**config.mk**
```make
export PLATFORM = asap7
export DESIGN_NAME = messbauer_sweep_sequencer
export DESIGN_NICKNAME = d
export VERILOG_FILES = /design/src/rtl/messbauer_pkg.sv /design/src/rtl/messbauer_pulse_shaper.sv /design/src/rtl/messbauer_sweep_sequencer.sv
export SDC_FILE = /design/constraint.sdc
export NUM_CORES = 1
export LEC_CHECK = 0
export BUFFER_PORTS_ARGS = -buffer_cell BUFx2_ASAP7_75t_R
export CORE_MARGIN = 0.5
export CORE_UTILIZATION = 60
export CORNER = TC
export DETAILED_ROUTE_END_ITERATION = 8
export PLACE_DENSITY = 0.89
export SETUP_SLACK_MARGIN = 30.0
export SYNTH_ARGS = -nofsm -noshare
export SYNTH_HDL_FRONTEND = slang
export SYNTH_HIERARCHICAL = 1
export SYNTH_MINIMUM_KEEP_SIZE = 0
export SYNTH_SLANG_ARGS = --single-unit
```
**constraint.sdc**
```tcl
# times in ps, capacitances in fF
create_clock -name clk -period 490 [get_ports clk]
set_input_delay 73.5 -clock clk [delete_from_list [all_inputs] [get_ports clk]]
set_output_delay 73.5 -clock clk [all_outputs]
set_load 3 [all_outputs]
```
**src/rtl/messbauer_pkg.sv**
```systemverilog
// Shared constants, sequencer state and per-sweep configuration for the
// Mossbauer sweep sequencer.
package messbauer_pkg;
  localparam int CHANNEL_W    = 12;
  localparam int MAX_CHANNELS = 4096;
  localparam int PULSE_W_DEF  = 2;

  typedef enum logic {IDLE, SWEEP} seq_state_e;

  typedef struct packed {
    logic [15:0]          dwell;
    logic [CHANNEL_W-1:0] last;
  } sweep_cfg_t;

  function automatic logic [15:0] eff_dwell(input logic [15:0] d);
    return (d == 16'd0) ? 16'd1 : d;
  endfunction

  // 0 and anything above MAX_CHANNELS both mean a full 4096-channel sweep
  function automatic logic [CHANNEL_W-1:0] last_channel(input logic [12:0] n);
    logic [12:0] eff;
    eff = (n == 13'd0 || n > 13'(MAX_CHANNELS)) ? 13'(MAX_CHANNELS) : n;
    return CHANNEL_W'(eff - 13'd1);
  endfunction
endpackage

```
**src/rtl/messbauer_pulse_shaper.sv**
```systemverilog
// Detector conditioning: 2-FF sync, rising-edge detect, pending queue and a
// spaced strobe emitter (PULSE_W high then PULSE_W low per event).
module messbauer_pulse_shaper
  import messbauer_pkg::*;
#(
  parameter int PULSE_W = PULSE_W_DEF,
  parameter int PEND_W  = 8
) (
  input  logic clk,
  input  logic rst,
  input  logic det_in,
  input  logic accept,
  input  logic flush,
  output logic count,
  output logic lost
);
  localparam int PH_W = $clog2(2 * PULSE_W);
  localparam logic [PH_W-1:0]   PH_LAST  = PH_W'(2 * PULSE_W - 1);
  localparam logic [PH_W-1:0]   PH_HI    = PH_W'(PULSE_W);
  localparam logic [PEND_W-1:0] PEND_MAX = '1;

  logic [2:0]        det_pipe;
  logic              rise, inc, drop, done, keep, start_em;
  logic              em_act, em_act_n;
  logic [PH_W-1:0]   ph, ph_n;
  logic [PEND_W-1:0] pend, pend_a, pend_n;

  assign rise = det_pipe[1] & ~det_pipe[2];

  // pend counts the strobe being emitted too; it drops when its low gap ends
  always_comb begin
    done   = em_act && (ph == PH_LAST);
    keep   = em_act && !done;
    inc    = rise && accept && (pend != PEND_MAX);
    drop   = rise && accept && (pend == PEND_MAX);
    pend_a = pend + PEND_W'(inc) - PEND_W'(done);
    pend_n = pend_a;
    lost   = drop;
    if (flush) begin
      pend_n = PEND_W'(keep);
      if (pend_a != PEND_W'(keep)) lost = 1'b1;
    end
    start_em = (!em_act || done) && (pend_n != '0);
    em_act_n = em_act;
    ph_n     = ph;
    if (start_em) begin
      em_act_n = 1'b1;
      ph_n     = '0;
    end else if (done) begin
      em_act_n = 1'b0;
    end else if (em_act) begin
      ph_n = ph + 1'b1;
    end
  end

  always_ff @(posedge clk) begin
    if (rst) begin
      det_pipe <= '0;
      pend     <= '0;
      em_act   <= 1'b0;
      ph       <= '0;
      count    <= 1'b0;
    end else begin
      det_pipe <= {det_pipe[1:0], det_in};
      pend     <= pend_n;
      em_act   <= em_act_n;
      ph       <= ph_n;
      count    <= em_act_n && (ph_n < PH_HI);
    end
  end
endmodule

```
**src/rtl/messbauer_sweep_sequencer.sv**
```systemverilog
// Sweep timing front end: splits each sweep into dwell-clock channels and
// emits start/chanel strobes plus conditioned detector counts.
module messbauer_sweep_sequencer
  import messbauer_pkg::*;
#(
  parameter int PULSE_W = PULSE_W_DEF,
  parameter int PEND_W  = 8
) (
  input  logic                 clk,
  input  logic                 rst,
  input  logic                 run,
  input  logic                 det_in,
  input  logic [15:0]          dwell,
  input  logic [12:0]          n_channels,
  output logic                 start,
  output logic                 chanel,
  output logic                 count,
  output logic [CHANNEL_W-1:0] channel_idx,
  output logic [15:0]          sweep_cnt,
  output logic                 busy,
  output logic                 count_lost
);
  seq_state_e  state, state_n;
  sweep_cfg_t  cfg, cfg_in;
  logic [15:0] dwell_cnt;
  logic [2:0]  str_left;
  logic        ch_end, last, load, adv, lost;

  function automatic logic [2:0] str_m1(input logic [15:0] d);
    return (d >= 16'(PULSE_W)) ? 3'(PULSE_W - 1) : 3'(d - 16'd1);
  endfunction

  always_ff @(posedge clk) begin
    if (rst) state <= IDLE;
    else     state <= state_n;
  end

  always_comb begin
    cfg_in.dwell = eff_dwell(dwell);
    cfg_in.last  = last_channel(n_channels);
    ch_end       = (state == SWEEP) && (dwell_cnt == 16'd1);
    last         = ch_end && (channel_idx == cfg.last);
    adv          = ch_end && !last;
    load         = 1'b0;
    state_n      = state;
    case (state)
      IDLE: if (run) begin
        load    = 1'b1;
        state_n = SWEEP;
      end
      SWEEP: if (last) begin
        if (run) load = 1'b1;
        else     state_n = IDLE;
      end
    endcase
  end

  // dwell_cnt holds the clocks left in the channel, including the current one
  always_ff @(posedge clk) begin
    if (rst) begin
      cfg         <= '0;
      dwell_cnt   <= '0;
      channel_idx <= '0;
      sweep_cnt   <= '0;
      str_left    <= '0;
      start       <= 1'b0;
      chanel      <= 1'b0;
      count_lost  <= 1'b0;
    end else begin
      if (last) sweep_cnt <= sweep_cnt + 16'd1;
      if (state == IDLE && run) count_lost <= 1'b0;
      else if (lost)            count_lost <= 1'b1;
      if (load) begin
        cfg         <= cfg_in;
        dwell_cnt   <= cfg_in.dwell;
        channel_idx <= '0;
        start       <= 1'b1;
        chanel      <= 1'b0;
        str_left    <= str_m1(cfg_in.dwell);
      end else if (adv) begin
        dwell_cnt   <= cfg.dwell;
        channel_idx <= channel_idx + 1'b1;
        start       <= 1'b0;
        chanel      <= 1'b1;
        str_left    <= str_m1(cfg.dwell);
      end else begin
        if (last) channel_idx <= '0;
        if (state == SWEEP) dwell_cnt <= dwell_cnt - 16'd1;
        if (str_left != 3'd0) begin
          str_left <= str_left - 3'd1;
        end else begin
          start  <= 1'b0;
          chanel <= 1'b0;
        end
      end
    end
  end

  assign busy = (state == SWEEP);

  messbauer_pulse_shaper #(.PULSE_W(PULSE_W), .PEND_W(PEND_W)) u_shaper (
    .clk    (clk),
    .rst    (rst),
    .det_in (det_in),
    .accept (busy),
    .flush  (ch_end),
    .count  (count),
    .lost   (lost)
  );
endmodule
```
==> qor.yml, run 1 <==
cts:
  tritoncts.num_buffers: 9
  clkSinkCount: 94
  path_clk_slew_ps: 27
  cts_root_buf: "BUFx4"
  insertion_delay_ps: 67
  cts_tree: "done"
  cts.htree.levels: 3
  hold_buffers: 0
  clockBufferDepth: 2
pwr:
  powerDensity_nw_per_um2: 6440
  ir_drop_mv: 2.87
  p_leak_nw: 77.5
timing:
  finalHoldViolCount: 0
  final-setup-viol-count: 0
  rsz0062_at_grt: "false"
  fin_crit_sh: 0.916
  slew_viol_final: 0
  tns_ps: 0
  fin_crit_ps: 449
  tightest_slew_ps: 129
  max_slew_margin: 0.597
  final.setup_skew_ps: 5.04
  hold_ws_ps: 23.4
  clock.fmax_ghz: 2.23
detailed_routing:
  drtIter0Drc: 166
  first_pass_iters: 4
  wl_per_cell_um: 1.97
  routed_wl_um: 1470
  final_antenna_net_count: 0
  drc_errors: 0
  vias: 5660
  vias_per_cell: 7.63
worst_setup_path:
  rrSetupSlack_ps: 41
  cp.arrival_ps: 511
  critPathCaptureType: "flop"
  crit_path_start_kind: "flop"
  startpoint: "u_shaper/pend[6]$_SDFF_PP0_"
  critical_path_class: "flop to flop"
  r2r_end: "u_shaper/ph[0]$_SDFFE_PP0P_"
  crit_fanout: 6
  r2r_start: "u_shaper/pend[6]$_SDFF_PP0_"
  cp.required_ps: 552
  reg2regPathDepth: 11
worst_hold_path:
  min_from: "det_in"
  hold_depth: 2
  worstHoldPathType: "primary input to flop"
  worstHoldEndpoint: "u_shaper/det_pipe[0]$_SDFF_PP0_"
finish:
  nets: 689
  final_cells: 742
  multi_input_area_um2: 46.0
  final-seq-area_um2: 27.4
  synthToLayoutAreaGrowth_pct: 9.58
  filler_cell_count: 623
  antenna_cells_inserted: 0
  layout-drive-gt1-share: 0.362
grt:
  gr-total-overflow: 0
  track_usage: 0.122
  grt_pass1_wl_um: 2420
  grt_pass1_vias: 5286
  grt_max_degree: 47
place:
  gp_congestion: 0.569
  hpwl_um: 1100
  place_inst: 727
  portBuffers: 65
synth:
  yosysUniqueCellTypes: 45
  ys.flop_type: "DFFHQNx1"
  synthCells: 600
  synth-seq-area-share: 0.346
  syn_area_um2: 79.3
  synth_top_cell_area_share: 0.346
  ys_ff_latch: 94
  yosys.area.top_type: "DFFHQNx1"
  yosys_warnings: 33
  avgSynthCellArea_um2: 0.132
  syn-num-nets: 634
  synth.area.top_cells: "DFFHQNx1 35%, XNOR2x2 6.1%, OA211x2 5.1%"
  ys_async_sr_fraction: 0
floorplan:
  die_w_um: 12.5
  start_util: 0.611
  coreArea_um2: 130
  num_rows: 42
  die-area_um2: 156
  die_h_um: 12.5
  io_pins: 66
outcome:
  outcome: "finished clean"
flow_run:
  cap_violations: 0
-- critical path, cell delays in order (launching register included) --
cell      delay, ps
DFFHQNx2         77
OR4x1            46
OA211x2          44
NAND2x1          20
FAx1             35
INVx1            23
AND4x2           37
OR2x2            21
XNOR2x2          39
AND5x2           30
OA221x2          38
OA211x2          35
-- area by class of cell --
class                      instances  share of cell area
multi-input combinational        409               0.529
clock buffer                      12              0.0257
sequential                        94               0.316
clock inverter                     2             0.00218
timing repair buffer              76              0.0663
tap                               84              0.0282
inverter                          65              0.0329
-- flip-flops by register name, indices dropped and copies added, names as in the netlist --
register	count
cfg	28
dwell_cnt	16
sweep_cnt	16
channel_idx	12
u_shaper/pend	8
str_left	3
u_shaper/det_pipe	3
u_shaper/ph	2
busy	1
chanel	1
count_lost	1
start	1
u_shaper/count	1
u_shaper/em_act	1
-- how the worst max path moves through the flow --
stage / slack, ps / endpoint
after global placement: 58 / u_shaper/ph[1]$_SDFF_PP0_
after global routing: 30 / u_shaper/ph[0]$_SDFFE_PP0P_
after floorplan: 52 / u_shaper/ph[1]$_SDFF_PP0_
final: 41 / u_shaper/ph[0]$_SDFFE_PP0P_
after detailed placement: 46 / u_shaper/ph[0]$_SDFFE_PP0P_
after CTS: 44 / u_shaper/ph[0]$_SDFFE_PP0P_
-- routing by layer --
| metal | routed length, µm | GRT usage | vias up |
|---|---|---|---|
| M1 | - | - | 2208 |
| M3 | 723 | 0.244 | 412 |
| M6 | 5 | 0 | 0 |
| M2 | 533 | 0.274 | 2968 |
| M7 | 0 | 0 | - |
| M4 | 144 | 0.0281 | 68 |
| M5 | 58 | 0.0469 | 4 |
-- cells by family after synthesis --
kind of cell | after synthesis | synth area share
adders and majority gates | 1 | 0.00257
buffers and inverters | 97 | 0.0746
DFF | 94 | 0.346
and+or+nand+nor | 235 | 0.287
AOI/OAI and AO/OA | 118 | 0.178
xor gates and xnor gates | 55 | 0.112
-- cell usage in the layout (no fill, tap or decap), drive strengths merged --
master / Yosys / final
AND4: 23 / 23
OR5: 6 / 6
AND3: 36 / 36
AO32: 7 / 7
FA: 1 / 1
OR4: 21 / 21
OA221: 1 / 1
OR2: 9 / 9
AND5: 10 / 10
OA211: 35 / 35
OA21: 12 / 12
OA31: 1 / 1
AO221: 9 / 9
OR3: 27 / 27
AO22: 1 / 1
AOI22: 1 / 1
NOR2: 34 / 34
DFFHQN: 94 / 94
AO21: 15 / 15
NAND2: 35 / 35
AO31: 1 / 1
NAND3: 4 / 4
OAI21: 21 / 21
AOI211: 6 / 6
AOI21: 8 / 8
INV: 65 / 67
XNOR2: 34 / 34
AND2: 27 / 27
BUF: 32 / 88
NOR3: 3 / 3
XOR2: 21 / 21
-- power by group --
part           internal (W)  switching, W  total, W
sequential         0.000246     0.0000177  0.000263
clock             0.0000962     0.0000772  0.000173
combinational     0.0000648     0.0000583  0.000123
total              0.000407      0.000153  0.000560
-- cell usage after synthesis (2+ instances only) --
master and n:
NOR2x1 34, BUFx2 16, OR5x1 6, AND5x1 8
OA211x2 35, DFFHQNx1 94, OR3x1 26, BUFx3 7
AND5x2 2, NAND2x1 34, AND4x1 22, OA21x2 12
AND2x2 26, NAND3x1 4, AO221x1 9, OAI21x1 21
OR4x1 18, AO21x1 15, AOI211x1 6, NOR3x1 3
BUFx6f 8, INVx1 64, AO32x1 7, XNOR2x2 30
OR4x2 3, XNOR2x1 4, AND3x1 35, OR2x2 8
AOI21x1 8, XOR2x2 20
-- through the flow --
| stage | util | power [W] | area, µm² | worst slack, ps |
|---|---|---|---|---|
| finish | 0.670 | 0.000560 | 86.9 | 41.0 |
| global route | 0.670 | 0.000574 | 86.9 | 30.2 |
| CTS | 0.669 | 0.000561 | 86.8 | 44.4 |
| detailed placement | 0.650 | 0.000395 | 84.4 | 46.2 |
| global placement | 0.650 | 0.000392 | 84.4 | 57.6 |
| floorplan | - | 0.000379 | 79.3 | 51.8 |
-- what timing repair did --
item | in CTS | in global routing
gates resized for setup | 0 | 2
setup buffers | 0 | 1
endpoints found under the setup margin | 0 | 2
Note: power is estimated with default switching activity, not from simulation.
==> inputs of run 2 (changes only) <==
--- a/config.mk
+++ b/config.mk
@@ -6,11 +6,14 @@
 export NUM_CORES = 1
 export LEC_CHECK = 0
 export BUFFER_PORTS_ARGS = -buffer_cell BUFx2_ASAP7_75t_R
+export CELL_PAD_IN_SITES_DETAIL_PLACEMENT = 0
+export CELL_PAD_IN_SITES_GLOBAL_PLACEMENT = 1
 export CORE_MARGIN = 0.5
-export CORE_UTILIZATION = 60
+export CORE_UTILIZATION = 47
 export CORNER = TC
 export DETAILED_ROUTE_END_ITERATION = 8
-export PLACE_DENSITY = 0.89
+export GPL_TIMING_DRIVEN = 0
+export PLACE_DENSITY_LB_ADDON = 0.1
 export SETUP_SLACK_MARGIN = 30.0
 export SYNTH_ARGS = -nofsm -noshare
 export SYNTH_HDL_FRONTEND = slang
==> run 2 against run 1 <==
Via count increased by 1.1%. Core utilization decreased by 12 points. Worst hold slack got worse by 9.7 ps. Clock power decreased by 20%. Final cell count increased by 5.9%. Count of clock-buffer cells in the layout decreased by 2. Flip-flop and latch count unchanged. Critical path type unchanged. Highest routed layer is now M5. Combinational power increased by 5%. Total power decreased by 5.4%. Register-to-register slack about the same. Largest power group unchanged. Die area increased by 25%.
==> qor.yml, run 2 (same netlist as run 1, synthesis figures left out) <==
worst_setup_path:
  crit_chain: "BUFx6f > OR4x1 > OA211x2 > BUFx6f > NAND2x2 > FAx1 > BUFx3 > XNOR2x2 > XNOR2x2 > NOR2x1 > AND5x2 > OA221x2 > OA211x2"
  slowest_delay_ps: 62  # -16 ps
  critPathCaptureType: "flop"
  cp.required_ps: 546  # -6 ps
  cp_slowest_cell: "DFFHQNx1"
  critical-path-top-delay-family: "simple AND/OR/NAND/NOR gates"
  cp.arrival_ps: 504  # -6 ps
  crit_fanout: 5  # -1
  crit_buf_inv: 3  # +2
  critical_path_class: "flop to flop"
  crit_path_start_kind: "flop"
finish:
  final_cells: 786  # +5.9%
  synthToLayoutAreaGrowth_pct: 13.3
  post-route-util: 0.549  # -0.121
  largest_reg_flops: 28  # unchanged
  filler_cell_count: 884  # +42%
  nets: 721  # +4.6%
  top_regs: "cfg: 28 flops, dwell_cnt: 16 flops, sweep_cnt: 16 flops"
  layout-drive-gt1-share: 0.393  # +0.0314
  layout_common_cells: "93 x DFFHQNx1, 80 x BUFx2, 64 x INVx1"
  largest-register: "cfg"
  antenna_cells_inserted: 0  # unchanged
  final_common_cell: "DFFHQNx1"
detailed_routing:
  drc_errors: 0  # unchanged
  vias_per_cell: 7.28  # -4.5%
  routed_wl_um: 1670  # +14%
  first_pass_iters: 4  # unchanged
  vias: 5723  # +1.1%
  wl_per_cell_um: 2.12  # +7.5%
  final_antenna_net_count: 0  # unchanged
  drtIter0Drc: 132  # -20%
grt:
  grt_pass1_wl_um: 2640  # +8.9%
  track_usage: 0.106  # -0.0152
  gr-total-overflow: 0  # unchanged
  grt_max_degree: 18  # -62%
  grt_pass1_vias: 5424  # +2.6%
timing:
  fin_crit_sh: 0.916  # about the same
  slew_viol_final: 0  # unchanged
  hold_ws_ps: 13.7  # -9.72 ps
  rsz0062_at_grt: "false"
  clock.fmax_ghz: 2.23  # about the same
  final-setup-viol-count: 0  # unchanged
  finalHoldViolCount: 0  # unchanged
  max_slew_margin: 0.751  # +0.154
  fin_crit_ps: 449  # -0.322 ps
  final.setup_skew_ps: 5.92  # +0.878 ps
  tightest_slew_ps: 79.7  # -49.3 ps
  tns_ps: 0  # unchanged
cts:
  insertion_delay_ps: 68  # about the same
  tritoncts.num_buffers: 9  # unchanged
  clkSinkCount: 94  # unchanged
  cts.htree.levels: 3  # unchanged
  clockBufferDepth: 2  # unchanged
  cts_root_buf: "BUFx4"
  cts_tree: "done"
  path_clk_slew_ps: 31  # +4 ps
floorplan:
  die_w_um: 14.0  # +12%
  coreArea_um2: 164  # +26%
  die-area_um2: 196  # +25%
  die_h_um: 14.0  # +12%
  num_rows: 47  # +12%
  start_util: 0.484  # -0.127
  io_pins: 66  # unchanged
pwr:
  totalPowerFinal_w: 0.000530  # -5.4%
  ir_drop_mv: 1.65  # -43%
  powerDensity_nw_per_um2: 5890  # -8.5%
  p_leak_nw: 82.2  # +6.1%
worst_hold_path:
  worstHoldPathType: "primary input to flop"
place:
  hpwl_um: 1260  # +15%
  portBuffers: 63  # -3.1%
  gp_congestion: 0.559  # -1.8%
  place_inst: 757  # +4.1%
flow_run:
  cap_violations: 0  # unchanged
outcome:
  outcome: "finished clean"
## run 2: final timing paths
| kind | start | endpoint | slack, ps | cells past startpoint |
|---|---|---|---|---|
| min | rst | u_shaper/em_act$_SDFF_PP0_ | 14 | 2 |
| max reg2reg | u_shaper/pend[3]$_SDFF_PP0_ | u_shaper/ph[1]$_SDFF_PP0_ | 41 | 13 |
| max | u_shaper/pend[3]$_SDFF_PP0_ | u_shaper/ph[1]$_SDFF_PP0_ | 41 | 13 |
| min reg2reg | u_shaper/det_pipe[0]$_SDFF_PP0_ | u_shaper/det_pipe[1]$_SDFF_PP0_ | 49 | 1 |
## run 2: area by class of cell
type / count / area, µm² / area share
Clock inverter: 6 / 0.831 / 0.00925
Tap cell: 94 / 2.74 / 0.0305
Multi-Input combinational cell: 409 / 46.1 / 0.512
Inverter: 65 / 2.87 / 0.0320
Clock buffer: 10 / 1.12 / 0.0125
Buffer: 32 / 3.12 / 0.0347
Timing Repair Buffer: 76 / 5.72 / 0.0636
Sequential cell: 94 / 27.4 / 0.305
## run 2: power breakdown
| group | internal (W) | switching [W] | total, W |
|---|---|---|---|
| combinational | 0.0000684 | 0.0000601 | 0.000129 |
| sequential | 0.000245 | 0.0000176 | 0.000263 |
| clock | 0.0000498 | 0.0000884 | 0.000138 |
## run 2: worst reg2reg max path: cells and delay by family, from the launching register on
| family | cells | stage delay (ps) |
|---|---|---|
| simple gates | 4 | 112 |
| xor+xnor | 2 | 66 |
| fa+ha+maj | 1 | 28 |
| flops | 1 | 62 |
| compound gates | 3 | 93 |
| buf+inv | 3 | 76 |
## run 2: metrics by stage
step	setup WS [ps]	cell area, µm²
2_1_floorplan	51.8	79.3
3_3_place_gp	33.7	86.7
3_5_place_dp	29.2	86.7
4_1_cts	30.5	88.9
5_1_grt	30.7	89.9
6_report	41.3	89.9
## run 2: repair_timing
item                                   in CTS  in global routing
gates resized for setup                     1                  3
pin swaps                                   1                  2
cloned                                      0                  1
hold buffers                                0                  0
endpoints found under the hold margin       0                  0
setup buffers                               2                 10
setup endpoints to repair                   2                  3
## run 2: per-layer routing
layer | routed length (µm) | GRT usage | vias up | share of wire
M1 | - | - | 2271 | -
M2 | 689 | 0.251 | 3132 | 0.41
M3 | 832 | 0.213 | 269 | 0.50
M4 | 102 | 0.0237 | 51 | 0.061
M5 | 43 | 0.0287 | 0 | 0.026
M6 | 0 | 0 | 0 | 0
M7 | 0 | 0 | - | 0
==> inputs of run 3 (changes only) <==
--- a/config.mk
+++ b/config.mk
@@ -15,8 +15,7 @@
 export GPL_TIMING_DRIVEN = 0
 export PLACE_DENSITY_LB_ADDON = 0.1
 export SETUP_SLACK_MARGIN = 30.0
+export SKIP_CTS_REPAIR_TIMING = 1
 export SYNTH_ARGS = -nofsm -noshare
 export SYNTH_HDL_FRONTEND = slang
-export SYNTH_HIERARCHICAL = 1
-export SYNTH_MINIMUM_KEEP_SIZE = 0
 export SYNTH_SLANG_ARGS = --single-unit
==> run 3 against run 2 <==
Worst hold slack gained 8.9 ps. Area after synthesis up 3.8%. Via count up 9.6%. Count of clock-buffer cells in the layout rose by 3. Total power increased by 0.53%. Flip-flop and latch count is the same.
==> qor.yml, run 3 <==
pwr:
  p_leak_nw: 87.0  # +6.0%
  powerDensity_nw_per_um2: 5700  # -3.3%
  ir_drop_mv: 1.72  # +4.5%
  totalPowerFinal_w: 0.000533  # +0.53%
grt:
  grt_pass1_wl_um: 2740  # +3.9%
  gr-total-overflow: 0  # unchanged
  track_usage: 0.109  # +0.00303
  grt_pass1_vias: 5623  # +3.7%
  grt_max_degree: 16  # -2
synth:
  ys_async_sr_fraction: 0  # unchanged
  synth_xor_area_frac: 0.0878  # -0.0243
  synth-adder-area-share: 0.00248  # -0.0000943
  ys.flop_type: "DFFHQNx1"
  synth_comb_area_leader: "compound AO/OA/AOI/OAI gates"
  avgSynthCellArea_um2: 0.127  # -4.2%
  synth_top_cell_area_share: 0.333  # -0.0127
  yosys_warnings: 1  # -97%
  yosys.area.top_type: "DFFHQNx1"
  yosys-top-cells-count: "94 x DFFHQNx1, 80 x INVx1, 46 x OA211x2"
  synth.area.top_cells: "DFFHQNx1 33%, OA211x2 6.5%, XNOR2x2 5.8%"
  synth-seq-area-share: 0.333  # -0.0127
  syn-num-nets: 684  # +7.9%
  ys_ff_latch: 94  # unchanged
  synth.most_common_cell: "DFFHQNx1"
  syn_area_um2: 82.3  # +3.8%
  yosysUniqueCellTypes: 36  # -20%
  synthSimpleGateAreaFrac: 0.235  # -0.0518
  synthCells: 650  # +8.3%
  synth-compound-area-share: 0.257  # +0.0788
worst_setup_path:
  cp.required_ps: 546  # about the same
  rrSetupSlack_ps: 21  # -20 ps
  r2r_end: "u_shaper.ph[0]$_SDFFE_PP0P_"
  crit_fanout: 5  # unchanged
  reg2regPathDepth: 13  # unchanged
  cp.arrival_ps: 525  # +20 ps
  crit_path_start_kind: "flop"
  r2r_start: "u_shaper.pend[7]$_SDFF_PP0_"
  critPathCaptureType: "flop"
  critical_path_class: "flop to flop"
finish:
  layout_common_cells: "95 x BUFx2, 93 x DFFHQNx1, 80 x INVx1"
  synthToLayoutAreaGrowth_pct: 13.5
  layout-drive-gt1-share: 0.416  # +0.0233
  antenna_cells_inserted: 0  # unchanged
  filler_cell_count: 952  # +7.7%
  largest-register: "cfg"
  top_regs: "cfg: 28 flops, dwell_cnt: 16 flops, sweep_cnt: 16 flops"
  nets: 776  # +7.6%
  largest_reg_flops: 28  # unchanged
  final_common_cell: "BUFx2"
cts:
  cts_root_buf: "BUFx4"
  clkSinkCount: 94  # unchanged
  tritoncts.num_buffers: 9  # unchanged
  cts.htree.levels: 3  # unchanged
  insertion_delay_ps: 67  # about the same
  cts_tree: "done"
  clockBufferDepth: 2  # unchanged
  path_clk_slew_ps: 29  # -2 ps
detailed_routing:
  routed_wl_um: 1810  # +8.6%
  vias_per_cell: 7.44  # +2.2%
  first_pass_iters: 4  # unchanged
  drc_errors: 0  # unchanged
  wl_per_cell_um: 2.15  # +1.3%
  final_antenna_net_count: 0  # unchanged
  vias: 6274  # +9.6%
  drtIter0Drc: 119  # -9.8%
worst_hold_path:
  worstHoldEndpoint: "u_shaper.det_pipe[0]$_SDFF_PP0_"
  min_from: "det_in"
  hold_depth: 2  # unchanged
  worstHoldPathType: "primary input to flop"
place:
  gp_congestion: 0.555  # -0.64%
  portBuffers: 65  # +3.2%
  hpwl_um: 1350  # +7.0%
floorplan:
  die-area_um2: 203  # +3.5%
  num_rows: 48  # +2.1%
  die_h_um: 14.2  # +1.8%
  die_w_um: 14.2  # +1.8%
  io_pins: 66  # unchanged
  coreArea_um2: 171  # +4.3%
  start_util: 0.482  # -0.00214
timing:
  fin_crit_sh: 0.957  # +0.0416
  final.setup_skew_ps: 5.00  # -0.928 ps
  clock.fmax_ghz: 2.13  # -4.3%
  rsz0062_at_grt: "true"
  final-setup-viol-count: 0  # unchanged
  tightest_slew_ps: 73.7  # -6.00 ps
  finalHoldViolCount: 0  # unchanged
  max_slew_margin: 0.770  # +0.0187
  tns_ps: 0  # unchanged
  fin_crit_ps: 469  # +20.4 ps
  slew_viol_final: 0  # unchanged
outcome:
  outcome: "finished clean"
flow_run:
  cap_violations: 0  # unchanged
## run 3: how the worst max path moves through the flow
stage | startpoint | end | slack (ps) | cells after the start
global route | u_shaper.pend[5]$_SDFF_PP0_ | u_shaper.ph[0]$_SDFFE_PP0P_ | 10 | 14
floorplan | u_shaper.pend[7]$_SDFF_PP0_ | u_shaper.ph[0]$_SDFFE_PP0P_ | 31 | 13
global placement | u_shaper.pend[7]$_SDFF_PP0_ | u_shaper.ph[0]$_SDFFE_PP0P_ | 9 | 13
finish | u_shaper.pend[7]$_SDFF_PP0_ | u_shaper.ph[0]$_SDFFE_PP0P_ | 21 | 13
detailed placement | u_shaper.pend[7]$_SDFF_PP0_ | u_shaper.count$_SDFF_PP0_ | 7 | 13
CTS | u_shaper.pend[7]$_SDFF_PP0_ | u_shaper.ph[0]$_SDFFE_PP0P_ | 7 | 13
## run 3: critical path: stages, from the launching register on
cell and delay [ps]:
DFFHQNx2 72, OR5x1 53, OA211x2 35, BUFx6f 21
NOR2x2 13, OAI21x1 15, FAx1 45, INVx1 21
OR5x1 47, OA31x2 34, AO221x1 35, AOI22x1 20
AO22x1 26, AO21x1 19
## run 3: cells by family (layout without fill, tap and decap cells)
family,count (synthesis),in the layout
and+or+nand+nor,207,207
buffers and inverters,123,220
AOI/OAI and AO/OA,180,180
DFF,94,94
xor gates and xnor gates,45,45
adders and majority gates,1,1
## run 3: routing by layer
layer	GRT usage	wire length [µm]	share of wire	vias up
M2	0.261	752	0.41	3474
M3	0.225	916	0.51	282
M1	-	-	-	2463
M7	0	0	0	-
M4	0.0162	99	0.055	55
M6	0	0	0	0
M5	0.0287	44	0.024	0
## run 3: final cells by class
type	count	area [µm²]	share of cell area
plain buffers	42	3.44	0.0368
clock buffers	13	1.79	0.0192
clock inverters	3	0.248	0.00265
inverters	81	3.56	0.0381
multi-input cells	433	48.0	0.514
flip-flops and latches	94	27.4	0.293
well taps	96	2.80	0.0300
repair buffers	81	6.14	0.0657
## run 3: power breakdown
part           leakage (nW)  switching [W]  total [W]  internal, W
registers              21.0      0.0000109   0.000253     0.000242
clock network          2.65      0.0000816   0.000154    0.0000724
logic                  63.4      0.0000586   0.000125    0.0000668
total                  87.0       0.000151   0.000533     0.000382
## run 3: per-stage QoR
stage          utilization  hold WS (ps)  setup slack [ps]  std cells  area (µm²)
6_report             0.547          22.6              20.9        843        93.4
5_1_grt              0.547          16.7              9.58        843        93.4
4_1_cts              0.538          19.6              6.52        827        91.9
3_5_place_dp         0.526          49.7              7.32        811        89.9
3_3_place_gp         0.526          50.1              9.45        811        89.9
2_1_floorplan            -          48.9              31.2        650        82.3
